**config.mk**
```make
export PLATFORM = asap7
export DESIGN_NAME = aes_key_sync_dispatcher_flat
export DESIGN_NICKNAME = d
export VERILOG_FILES = /design/src/rtl/aes_key_sync_dispatcher_if.sv /design/src/rtl/aes_key_sync_dispatcher.sv /design/src/flat_wrapper.sv
export SDC_FILE = /design/constraint.sdc
export NUM_CORES = 1
export LEC_CHECK = 0
export BUFFER_PORTS_ARGS = -buffer_cell BUFx3_ASAP7_75t_R
export CORE_MARGIN = 1
export CORE_UTILIZATION = 40
export CORNER = BC
export CTS_CLUSTER_SIZE = 10
export DETAILED_ROUTE_END_ITERATION = 6
export MAX_ROUTING_LAYER = M5
export PLACE_DENSITY = 0.63
export SLEW_MARGIN = 5
export SYNTH_ARGS = -nofsm -noshare
export SYNTH_HDL_FRONTEND = slang
export SYNTH_SLANG_ARGS = --single-unit
```
**constraint.sdc**
```tcl
# times in ps, capacitances in fF
create_clock -name clk -period 371 [get_ports clk]
set_clock_uncertainty 5 [all_clocks]
set_input_delay 18.55 -clock clk [delete_from_list [all_inputs] [get_ports clk]]
set_output_delay 18.55 -clock clk [all_outputs]
set_load 1 [all_outputs]
```
**src/rtl/aes_key_sync_dispatcher_if.sv**
```systemverilog
// dvr_key_if: key + sync block handoff toward the AES encryptor.
// Ports: valid/key/sync from master, rdy from slave.
interface dvr_key_if #(
    parameter int W = 128
);
    logic         valid;
    logic         rdy;
    logic [W-1:0] key;
    logic [W-1:0] sync;

    modport master (output valid, output key, output sync, input rdy);
    modport slave  (input valid, input key, input sync, output rdy);
endinterface

```
**src/rtl/aes_key_sync_dispatcher.sv**
```systemverilog
// aes_key_sync_dispatcher: offers {key, sync} to the encryptor once per message.
// Ports: clk, rst (sync active-low), cfg_valid/cfg_key/cfg_iv/cfg_rdy load path,
//        msg_done end-of-message pulse, key_and_sync master port,
//        msgs_keyed, exhausted, protocol_err status.
module aes_key_sync_dispatcher #(
    parameter int DATA_WIDTH_IN_BYTES = 16,
    parameter int CNT_WIDTH           = 32,
    parameter int MAX_MSGS            = 1024
) (
    input  logic                             clk,
    input  logic                             rst,
    input  logic                             cfg_valid,
    input  logic [8*DATA_WIDTH_IN_BYTES-1:0] cfg_key,
    input  logic [8*DATA_WIDTH_IN_BYTES-1:0] cfg_iv,
    output logic                             cfg_rdy,
    input  logic                             msg_done,
    dvr_key_if.master                        key_and_sync,
    output logic [CNT_WIDTH-1:0]             msgs_keyed,
    output logic                             exhausted,
    output logic                             protocol_err
);
    localparam int W     = 8 * DATA_WIDTH_IN_BYTES;
    localparam int IDX_W = $clog2(MAX_MSGS + 1);

    localparam logic [IDX_W-1:0] MAX_IDX = IDX_W'(MAX_MSGS);
    // Selects the per-message counter field at the bottom of sync.
    localparam logic [W-1:0] LO_MASK = {W{1'b1}} >> (W - CNT_WIDTH);

    typedef enum logic [1:0] {
        IDLE,
        OFFER,
        WAIT_MSG_END,
        EXHAUSTED
    } state_t;

    state_t               state_q;
    logic [W-1:0]         key_q;
    logic [W-1:0]         iv_q;
    logic [IDX_W-1:0]     idx_q;
    logic                 valid_q;
    logic                 cfg_rdy_q;
    logic [W-1:0]         key_out_q;
    logic [W-1:0]         sync_out_q;
    logic [CNT_WIDTH-1:0] keyed_q;
    logic                 exh_q;
    logic                 perr_q;

    logic                 cfg_take;
    logic [W-1:0]         key_d;
    logic [W-1:0]         iv_d;
    logic [IDX_W-1:0]     idx_d;
    logic                 offer_d;

    // The counter field wraps on its own; bits above it never see a carry.
    function automatic logic [W-1:0] sync_for(input logic [W-1:0]     iv,
                                              input logic [IDX_W-1:0] idx);
        logic [W-1:0] sum;
        sum = iv + W'(idx);
        return (iv & ~LO_MASK) | (sum & LO_MASK);
    endfunction

    // A load in the same cycle as msg_done must feed the very next offer.
    always_comb begin
        cfg_take = cfg_valid & cfg_rdy_q;
        key_d    = cfg_take ? cfg_key : key_q;
        iv_d     = cfg_take ? cfg_iv  : iv_q;
        idx_d    = cfg_take ? '0      : idx_q;
        offer_d  = 1'b0;
        case (state_q)
            IDLE:         offer_d = cfg_take;
            EXHAUSTED:    offer_d = cfg_take;
            WAIT_MSG_END: offer_d = msg_done && (idx_d < MAX_IDX);
            default:      offer_d = 1'b0;
        endcase
    end

    always_ff @(posedge clk) begin
        if (!rst) begin
            state_q    <= IDLE;
            key_q      <= '0;
            iv_q       <= '0;
            idx_q      <= '0;
            valid_q    <= 1'b0;
            cfg_rdy_q  <= 1'b1;
            key_out_q  <= '0;
            sync_out_q <= '0;
            keyed_q    <= '0;
            exh_q      <= 1'b0;
            perr_q     <= 1'b0;
        end else begin
            key_q <= key_d;
            iv_q  <= iv_d;
            idx_q <= idx_d;
            if (cfg_take) keyed_q <= '0;
            if (msg_done && state_q != WAIT_MSG_END) perr_q <= 1'b1;

            if (state_q == OFFER && key_and_sync.rdy) begin
                idx_q     <= idx_q + IDX_W'(1);
                keyed_q   <= keyed_q + CNT_WIDTH'(1);
                valid_q   <= 1'b0;
                cfg_rdy_q <= 1'b1;
                state_q   <= WAIT_MSG_END;
            end

            if (state_q == WAIT_MSG_END && msg_done && !offer_d) begin
                exh_q   <= 1'b1;
                state_q <= EXHAUSTED;
            end

            if (offer_d) begin
                state_q    <= OFFER;
                valid_q    <= 1'b1;
                cfg_rdy_q  <= 1'b0;
                exh_q      <= 1'b0;
                key_out_q  <= key_d;
                sync_out_q <= sync_for(iv_d, idx_d);
            end
        end
    end

    assign key_and_sync.valid = valid_q;
    assign key_and_sync.key   = key_out_q;
    assign key_and_sync.sync  = sync_out_q;
    assign cfg_rdy            = cfg_rdy_q;
    assign msgs_keyed         = keyed_q;
    assign exhausted          = exh_q;
    assign protocol_err       = perr_q;
endmodule

```
**src/flat_wrapper.sv**
```systemverilog
// flat-port wrapper written by rule: the top's interface ports become plain ports
module aes_key_sync_dispatcher_flat 
#(
    parameter int DATA_WIDTH_IN_BYTES = 16,
    parameter int CNT_WIDTH           = 32,
    parameter int MAX_MSGS            = 1024
)
  (clk, rst, cfg_valid, cfg_key, cfg_iv, cfg_rdy, msg_done, msgs_keyed, exhausted, protocol_err, key_and_sync_valid, key_and_sync_key, key_and_sync_sync, key_and_sync_rdy);
  dvr_key_if #(.W((128))) key_and_sync_i ();
  input  logic clk;
  input  logic rst;
  input  logic cfg_valid;
  input  logic [8*DATA_WIDTH_IN_BYTES-1:0] cfg_key;
  input  logic [8*DATA_WIDTH_IN_BYTES-1:0] cfg_iv;
  output logic cfg_rdy;
  input  logic msg_done;
  output logic [CNT_WIDTH-1:0] msgs_keyed;
  output logic exhausted;
  output logic protocol_err;
  output wire logic [$bits(key_and_sync_i.valid)-1:0] key_and_sync_valid;
  output wire logic [$bits(key_and_sync_i.key)-1:0] key_and_sync_key;
  output wire logic [$bits(key_and_sync_i.sync)-1:0] key_and_sync_sync;
  input wire logic [$bits(key_and_sync_i.rdy)-1:0] key_and_sync_rdy;
  assign key_and_sync_valid = key_and_sync_i.valid;
  assign key_and_sync_key = key_and_sync_i.key;
  assign key_and_sync_sync = key_and_sync_i.sync;
  assign key_and_sync_i.rdy = key_and_sync_rdy;
  aes_key_sync_dispatcher #(.DATA_WIDTH_IN_BYTES(DATA_WIDTH_IN_BYTES), .CNT_WIDTH(CNT_WIDTH), .MAX_MSGS(MAX_MSGS)) u_core (.clk(clk), .rst(rst), .cfg_valid(cfg_valid), .cfg_key(cfg_key), .cfg_iv(cfg_iv), .cfg_rdy(cfg_rdy), .msg_done(msg_done), .key_and_sync(key_and_sync_i), .msgs_keyed(msgs_keyed), .exhausted(exhausted), .protocol_err(protocol_err));
endmodule
```
==> flow_summary.ini, run 1 <==
[sta]
whs_ps = 2.684
rsz0062_at_grt = no
drv_slew = 0
post-route-period-util = 0.9213
tns_ps = 0
maxSlewHeadroom = 0.3839
worst_pin_slew_ps = 197.2
timing.fmax_ghz = 2.926
setup_viol = 0
finalHoldViolations = 0
fin_crit_ps = 341.8

[cells_and_area]
drive_gt1_frac = 0.6111
area_growth_pct = 37.55
final_nets = 4012
layout_common_cells = BUFx2 (998), BUFx3 (586), DFFHQNx1 (561)
n_fill_cell = 3748
layout_commonest_cell = BUFx2
design_area_um2 = 465.0
diodes = 0

[global_routing]
overflow = 0
gr-usage-m3 = 0.2018
top_usage_layer = M2
grt_max_degree = 85
use_m4 = 0.03839
grt_use_total = 0.1333
use_m2 = 0.2269
grt_pass1_vias = 24120
grt_pass1_wl_mm = 12.84

[route]
drtIter0Drc = 529
via_per_inst = 6.728
drc = 0
drt-total-wl_mm = 9.118
ant_nets = 0
wl_per_cell_um = 2.265
via_count = 27080
dr.pass1.iters = 4

[yosys]
synth_cell_types = 32
syn_area_per_cell_um2 = 0.1363
synthAdderAreaFrac = 0.003105
synthTopCellsByArea = DFFHQNx1 (48%), OA22x2 (9.7%), BUFx2 (8.5%), OA211x2 (8.4%), NAND2x1 (6.7%)
synth_seq_area_share = 0.4839
yosys.area_share.simple = 0.1386
ys_ff_latch = 561
synth_nets = 2742
synth_warnings = 1
netlist_instances = 2481
ys.flop_type = DFFHQNx1
synth_comb_area_leader = compound AO/OA/AOI/OAI gates
netlist_area_um2 = 338.1
yosysTopAreaCell = DFFHQNx1
synth_xor_area_frac = 0.01233
yosys.area.top_type_share = 0.4839
synth_compound_area_frac = 0.2335
async_flop_share = 0

[setup_path]
critPathKind = register to register
path_cells = INVx1 > BUFx3 > NAND2x2 > BUFx6f > BUFx6f > NAND2x1 > OA211x2 > BUFx2 > OA22x2
reg2reg_depth = 9
critPathLaunchType = register
arrival_ps = 397
cp-end-kind = register
required_ps = 426
crit_slowest_cell = DFFHQNx1
reg2reg_slack_ps = 29
worstPathMaxFanout = 84
max_stage_delay_ps = 37
cp_common_cell = BUFx6f

[floorplanning]
ios = 553
rows = 107
fp.dieH_um = 31.07
core_um2 = 837.8
die_area_um2 = 965.4
die_width_um = 31.07
start_util = 0.4035

[worst_hold_path]
hold-path-cell-count = 6
min_path_type = primary input to register

[cts]
cts.sinks = 561
cts_max_path_buffers = 3
root_buffer = BUFx8
post-cts-setup-buffers = 0
cts_made_buffers = 66
clkTransAtPathRegs_ps = 8
h-tree-depth = 3
cts_tree = done
worstSkewPairLatency_ps = 74
cts_resized = 0

[power]
powerDensity_mw_per_mm2 = 15490
irDropWorstVdd_mv = 5.258
p_leak_nw = 293.3

[place]
placed_area_um2 = 370.3
dp_hpwl_mm = 5.788
gp_congestion = 0.6227
port_buffers = 552

[run_status]
status = finished, final reports clean

[run]
cap_viol_max_count = 0
worst max-delay path, delay by kind of cell (launching register included):
kind | cells | cell delay (ps)
buffers and inverters | 5 | 115
and+or+nand+nor | 2 | 52
AOI/OAI and AO/OA | 2 | 40
DFF | 1 | 37
repair_timing:
item                                   in CTS  in global routing
hold buffers                              607                390
endpoints found under the hold margin     527                320
setup endpoints to repair                   0                  0
registers in the layout (all words and copies together), names as in the netlist:
signal and flops:
u_core.msgs_keyed 32, u_core.exhausted 1, u_core.key_and_sync.key 128, u_core.state_q 2
u_core.key_q 128, u_core.idx_q 11, u_core.key_and_sync.valid 1, u_core.iv_q 128
u_core.key_and_sync.sync 128, u_core.protocol_err 1, u_core.cfg_rdy 1
power by group:
part	internal (mW)	switching [mW]
logic	0.991	0.774
clock network	1.56	0.976
registers	2.79	0.113
per-stage QoR:
step                      total power, mW    util  setup WS [ps]  cells
final                               7.201  0.5551          29.20   4025
after global routing                7.378  0.5551          31.61   4025
after CTS                           7.095  0.5211          65.43   3635
after detailed placement            4.405  0.4420          56.04   2954
after global placement              4.391  0.4420          60.43   2954
after floorplan                     3.975       -          82.60   2481
cell usage after synthesis (all sizes together) (16+ instances only):
cell type,count
DFFHQN,561
OA22,225
AO21,65
OR3,38
OA211,243
INV,340
OR4,19
AO32,16
OR2,24
AND2,64
NOR2,46
OA21,32
XNOR2,18
BUF,392
NAND2,258
AND3,51
cell families after synthesis:
kind of cell	Yosys count
fa+ha+maj	8
simple gates	523
xor+xnor	26
buf+inv	732
compound gates	631
flops	561
cell type report:
| class | count | area [um^2] | share of cell area |
|---|---|---|---|
| Tap cell | 268 | 7.815 | 0.01681 |
| Inverter | 340 | 14.87 | 0.03198 |
| Multi-Input combinational cell | 1188 | 131.2 | 0.2821 |
| Clock buffer | 68 | 20.25 | 0.04355 |
| Timing Repair Buffer | 1594 | 125.5 | 0.2699 |
| Sequential cell | 561 | 163.6 | 0.3518 |
| Clock inverter | 6 | 1.808 | 0.003888 |
routing by layer:
| metal | wire length [um] | up-vias |
|---|---|---|
| M5 | 398 | 0 |
| M7 | 0 | - |
| M2 | 3340 | 14370 |
| M3 | 4406 | 1701 |
| M1 | - | 10600 |
| M6 | 0 | 0 |
| M4 | 972 | 402 |
worst paths after layout:
| check | start | end |
|---|---|---|
| max | u_core.cfg_rdy | u_core.key_and_sync.key[74] |
| min | msg_done | u_core.exhausted |
| max reg2reg | u_core.cfg_rdy | u_core.key_and_sync.key[74] |
| min reg2reg | u_core.key_and_sync.sync[20] | u_core.key_and_sync.sync[20] |
Power figures use the tool's default switching activity.
==> inputs of run 2 (changes only) <==
--- a/config.mk
+++ b/config.mk
@@ -5,7 +5,7 @@
 export SDC_FILE = /design/constraint.sdc
 export NUM_CORES = 1
 export LEC_CHECK = 0
-export BUFFER_PORTS_ARGS = -buffer_cell BUFx3_ASAP7_75t_R
+export BUFFER_PORTS_ARGS = -buffer_cell BUFx2_ASAP7_75t_R
 export CORE_MARGIN = 1
 export CORE_UTILIZATION = 40
 export CORNER = BC
==> run 2 against run 1 <==
  * Clock power is essentially flat
  * Die area is the same
  * Register-to-register slack gained 5 ps
  * Highest routed layer unchanged
  * Global-route usage shrank 0.16 points
  * Largest cell class unchanged
  * Combinational power shrank 6%
==> flow_summary.ini, run 2 (synthesis results as in run 1) <==
[run_status]
status = finished, final reports clean

[cells_and_area]
n_fill_cell = 3719
multi_input_area_um2 = 131.2
area_growth_pct = 34.95
layout_common_cells = BUFx2 (1,544), DFFHQNx1 (561), INVx1 (340)
layout.cells.non_filler = 4017
diodes = 0
layout_commonest_cell = BUFx2
final_nets = 4004
design_area_um2 = 456.2
final_util = 0.5446
drive_gt1_frac = 0.6103
seq_area_um2 = 163.6

[global_routing]
grt_pass1_vias = 24040
grt_use_total = 0.1317
grt_max_degree = 88
overflow = 0
grt_pass1_wl_mm = 12.70

[place]
gp_congestion = 0.6265
post-place-cells = 2951
dp_hpwl_mm = 5.688
placed_area_um2 = 361.8
port_buffers = 552

[cts]
clkTransAtPathRegs_ps = 9
post-cts-setup-buffers = 0
cts_max_path_buffers = 3
cts_made_buffers = 66
cts_tree = done
root_buffer = BUFx8
h-tree-depth = 3
cts.sinks = 561
worstSkewPairLatency_ps = 73

[route]
dr.pass1.iters = 5
drc = 0
via_count = 27170
drt-total-wl_mm = 9.018
wl_per_cell_um = 2.245
via_per_inst = 6.764
drtIter0Drc = 603
ant_nets = 0

[sta]
rsz0062_at_grt = no
finalHoldViolations = 0
fin_crit_ps = 337.3
worst_pin_slew_ps = 210.0
post-route-period-util = 0.9090
setup_viol = 0
maxSlewHeadroom = 0.3438
drv_slew = 0
timing.fmax_ghz = 2.965
tns_ps = 0

[setup_path]
reg2reg_depth = 8
r2r-end = u_core.key_and_sync.key[122]
arrival_ps = 398
required_ps = 432
worstPathMaxFanout = 87
critPathLaunchType = register
critPathKind = register to register
cp-end-kind = register
reg2reg_slack_ps = 34
worstReg2RegStart = u_core.cfg_rdy

[floorplanning]
die_width_um = 31.07
core_um2 = 837.8
fp.dieH_um = 31.07
die_area_um2 = 965.4
start_util = 0.4035
ios = 553
rows = 107

[worst_hold_path]
min_path_type = primary input to register
holdPathEnd = u_core.iv_q[14]
hold-path-cell-count = 5
hold_start = cfg_valid

[run]
cap_viol_max_count = 0

[power]
p_switching_mw = 1.846
p_sw_frac = 0.2605
powerDensity_mw_per_mm2 = 15530
comb_power_share = 0.233
p_int_mw = 5.239
p_clk_frac = 0.357
pwr-share-seq = 0.410
irDropWorstVdd_mv = 4.977
p_leak_nw = 279.6
-- run 2: cell types whose count changed in the layout (fill, tap and decap cells not counted) --
cell,previous run,this run
BUFx3,586,34
BUFx2,998,1544
BUFx6f,10,8
-- run 2: worst max-delay path, cell delays in order (launching register included) --
cell and delay (ps):
DFFHQNx1 37, INVx1 14, BUFx3 24, NAND2x2 17
BUFx3 33, BUFx6f 33, OA211x2 56, BUFx2 17
OA22x2 18
-- run 2: cell type report --
cell class,count,share of cell area
Timing Repair Buffer,1586,0.2559
Tap cell,268,0.01713
Multi-Input combinational cell,1188,0.2875
Inverter,340,0.03260
Sequential cell,561,0.3586
Clock buffer,68,0.04439
Clock inverter,6,0.003963
-- run 2: how the worst max path moves through the flow --
stage                               startpoint                            to  slack [ps]  depth (start not counted)
after floorplan           u_core.msgs_keyed[0]         u_core.msgs_keyed[31]          83                          8
after global placement               cfg_valid  u_core.key_and_sync.sync[31]          63                          9
after detailed placement             cfg_valid  u_core.key_and_sync.sync[31]          61                          9
after CTS                 u_core.msgs_keyed[0]         u_core.msgs_keyed[31]          64                          8
after global routing            u_core.cfg_rdy  u_core.key_and_sync.key[125]          38                          9
final                           u_core.cfg_rdy  u_core.key_and_sync.key[122]          34                          8
-- run 2: timing repair --
| item | 4_1_cts | 5_1_grt |
|---|---|---|
| resized for setup | 0 | 0 |
| hold buffers | 607 | 385 |
| hold endpoints to repair | 522 | 313 |
-- run 2: power groups by stage --
stage / Combinational [mW] / Clock [mW] / Sequential (mW)
floorplan: 1.03 / 0 / 2.94
CTS: 1.53 / 2.55 / 2.90
finish: 1.65 / 2.53 / 2.90
global placement: 1.33 / 0 / 2.95
detailed placement: 1.34 / 0 / 2.95
global route: 1.72 / 2.63 / 2.91
-- run 2: routing by layer --
| layer | GRT usage | wire length, um |
|---|---|---|
| M3 | 0.1998 | 4374 |
| M7 | - | 0 |
| M5 | 0.03166 | 391 |
| M6 | - | 0 |
| M4 | 0.03660 | 933 |
| M2 | 0.2270 | 3318 |
-- run 2: metrics by stage --
step / setup WS [ps] / hold slack (ps) / power (mW)
after floorplan: 82.60 / 19.85 / 3.975
after global placement: 62.82 / 30.83 / 4.283
after detailed placement: 61.10 / 31.38 / 4.295
after CTS: 64.20 / -41.28 / 6.986
after global routing: 38.42 / -0.1929 / 7.265
final: 33.75 / 3.416 / 7.085
==> inputs of run 3 (changes only) <==
--- a/config.mk
+++ b/config.mk
@@ -6,13 +6,13 @@
 export NUM_CORES = 1
 export LEC_CHECK = 0
 export BUFFER_PORTS_ARGS = -buffer_cell BUFx2_ASAP7_75t_R
-export CORE_MARGIN = 1
+export CORE_MARGIN = 3
 export CORE_UTILIZATION = 40
 export CORNER = BC
 export CTS_CLUSTER_SIZE = 10
 export DETAILED_ROUTE_END_ITERATION = 6
 export MAX_ROUTING_LAYER = M5
-export PLACE_DENSITY = 0.63
+export PLACE_DENSITY_LB_ADDON = 0.1
 export SLEW_MARGIN = 5
 export SYNTH_ARGS = -nofsm -noshare
 export SYNTH_HDL_FRONTEND = slang
==> run 3 against run 2 <==
  * Die area up 27%
  * Critical path depth down 1
  * Clock power about the same
  * Global-route usage down 1.5 points
  * Flip-flop and latch count unchanged
  * Largest cell class unchanged
  * Largest power group unchanged
==> flow_summary.ini, run 3 (synthesis results as in run 1) <==
[power]
p_clk_frac = 0.354
power_mw = 7.077
comb_power_share = 0.236
pwr-share-seq = 0.410
powerDensity_mw_per_mm2 = 15510
irDropWorstVdd_mv = 5.447
p_switching_mw = 1.846
p_int_mw = 5.231
p_leak_nw = 279.7
p_sw_frac = 0.2608

[setup_path]
path_delay_family = buffers and inverters
arrival_ps = 424
crit_buf_inv = 4
cp-end-kind = register
path_cells = INVx1 > NAND2x2 > BUFx6f > BUFx24 > OA211x2 > BUFx2 > OA22x2
max_stage_delay_ps = 60
crit_slowest_cell = OA211x2
required_ps = 431
reg2reg_slack_ps = 8
critPathKind = register to register
critPathLaunchType = register
worstPathMaxFanout = 119

[sta]
drv_slew = 0
finalHoldViolations = 0
maxSlewHeadroom = 0.2524
timing.fmax_ghz = 2.752
setup_viol = 0
fin_crit_ps = 363.3
post-route-period-util = 0.9793
worst_pin_slew_ps = 239.2
tns_ps = 0
rsz0062_at_grt = no

[cells_and_area]
diodes = 0
seq_area_um2 = 163.6
final_util = 0.5496
n_fill_cell = 4075
area_growth_pct = 34.93
layout.cells.non_filler = 4010
layout_common_cells = BUFx2 (1,546), DFFHQNx1 (561), INVx1 (340)
drive_gt1_frac = 0.6098
final_nets = 4000
multi_input_area_um2 = 131.2
layout_commonest_cell = BUFx2

[cts]
cts-hold-fix-buffers = 605
worstSkewPairLatency_ps = 76
post-cts-setup-buffers = 0
cts.sinks = 561
clkTransAtPathRegs_ps = 9
root_buffer = BUFx8
cts_max_path_buffers = 3
cts_resized = 0
h-tree-depth = 3
cts_tree = done
cts_made_buffers = 66

[route]
via_per_inst = 6.685
via_count = 26810
ant_nets = 0
wl_per_cell_um = 2.507
drc = 0
dr.pass1.iters = 4
drt-total-wl_mm = 10.05
drtIter0Drc = 528

[floorplanning]
die_area_mm2 = 0.001230
die_width_um = 35.07
rows = 106
fp.dieH_um = 35.07
core_um2 = 829.9
start_util = 0.4073
ios = 553

[global_routing]
grt_pass1_vias = 23390
grt_use_total = 0.1172
overflow = 0
grt_max_degree = 120
grt_pass1_wl_mm = 13.93

[run_status]
status = finished, final reports clean

[run]
cap_viol_max_count = 0

[worst_hold_path]
min_path_type = primary input to register

[place]
dp_hpwl_mm = 6.901
post-place-cells = 2943
gp_congestion = 0.6313
port_buffers = 552
==> run 3: path summary, 6_finish.rpt <==
path | cells after the start | startpoint | endpoint
worst min register to register | 1 | u_core.exhausted | u_core.exhausted
worst min-delay path | 5 | cfg_valid | u_core.iv_q[14]
worst max register to register | 7 | u_core.cfg_rdy | u_core.key_and_sync.key[93]
worst max-delay path | 7 | u_core.cfg_rdy | u_core.key_and_sync.key[93]
==> run 3: metrics by stage <==
step / area [um^2] / hold slack (ps) / setup slack, ps
after floorplan: 338.1 / 19.85 / 82.60
after CTS: 427.8 / -41.16 / 25.84
after global routing: 456.2 / -0.004149 / 1.523
after global placement: 361.7 / 31.99 / 33.21
after detailed placement: 361.7 / 32.55 / 29.22
final: 456.2 / 3.080 / 7.663
==> run 3: power groups by stage <==
stage	combinational [mW]	sequential, mW	clock (mW)
2_1_floorplan	1.03	2.94	0
3_3_place_gp	1.37	2.95	0
3_5_place_dp	1.38	2.95	0
4_1_cts	1.57	2.90	2.54
5_1_grt	1.76	2.91	2.61
6_report	1.67	2.90	2.51
==> run 3: cell type report <==
cell class	instances	share of cell area
flip-flops and latches	561	0.3586
inverters	340	0.03260
multi-input cells	1188	0.2875
repair buffers	1582	0.2561
clock buffers	67	0.04369
well taps	266	0.01700
clock inverters	6	0.004475
==> run 3: per-layer routing <==
metal  vias to the layer above  wire length [um]  track usage
M7                           -                 0            -
M1                       10580                 -            -
M2                       14290              3734       0.1939
M5                           0               698      0.03768
M3                        1509              4604       0.1739
M6                           0                 0            -
M4                         430              1016      0.03578
==> run 3: tightest hold or removal path, stage by stage <==
cell	delay, ps
BUFx2	21
AO21x1	18
AND2x2	17
BUFx2	14
NOR2x1	6
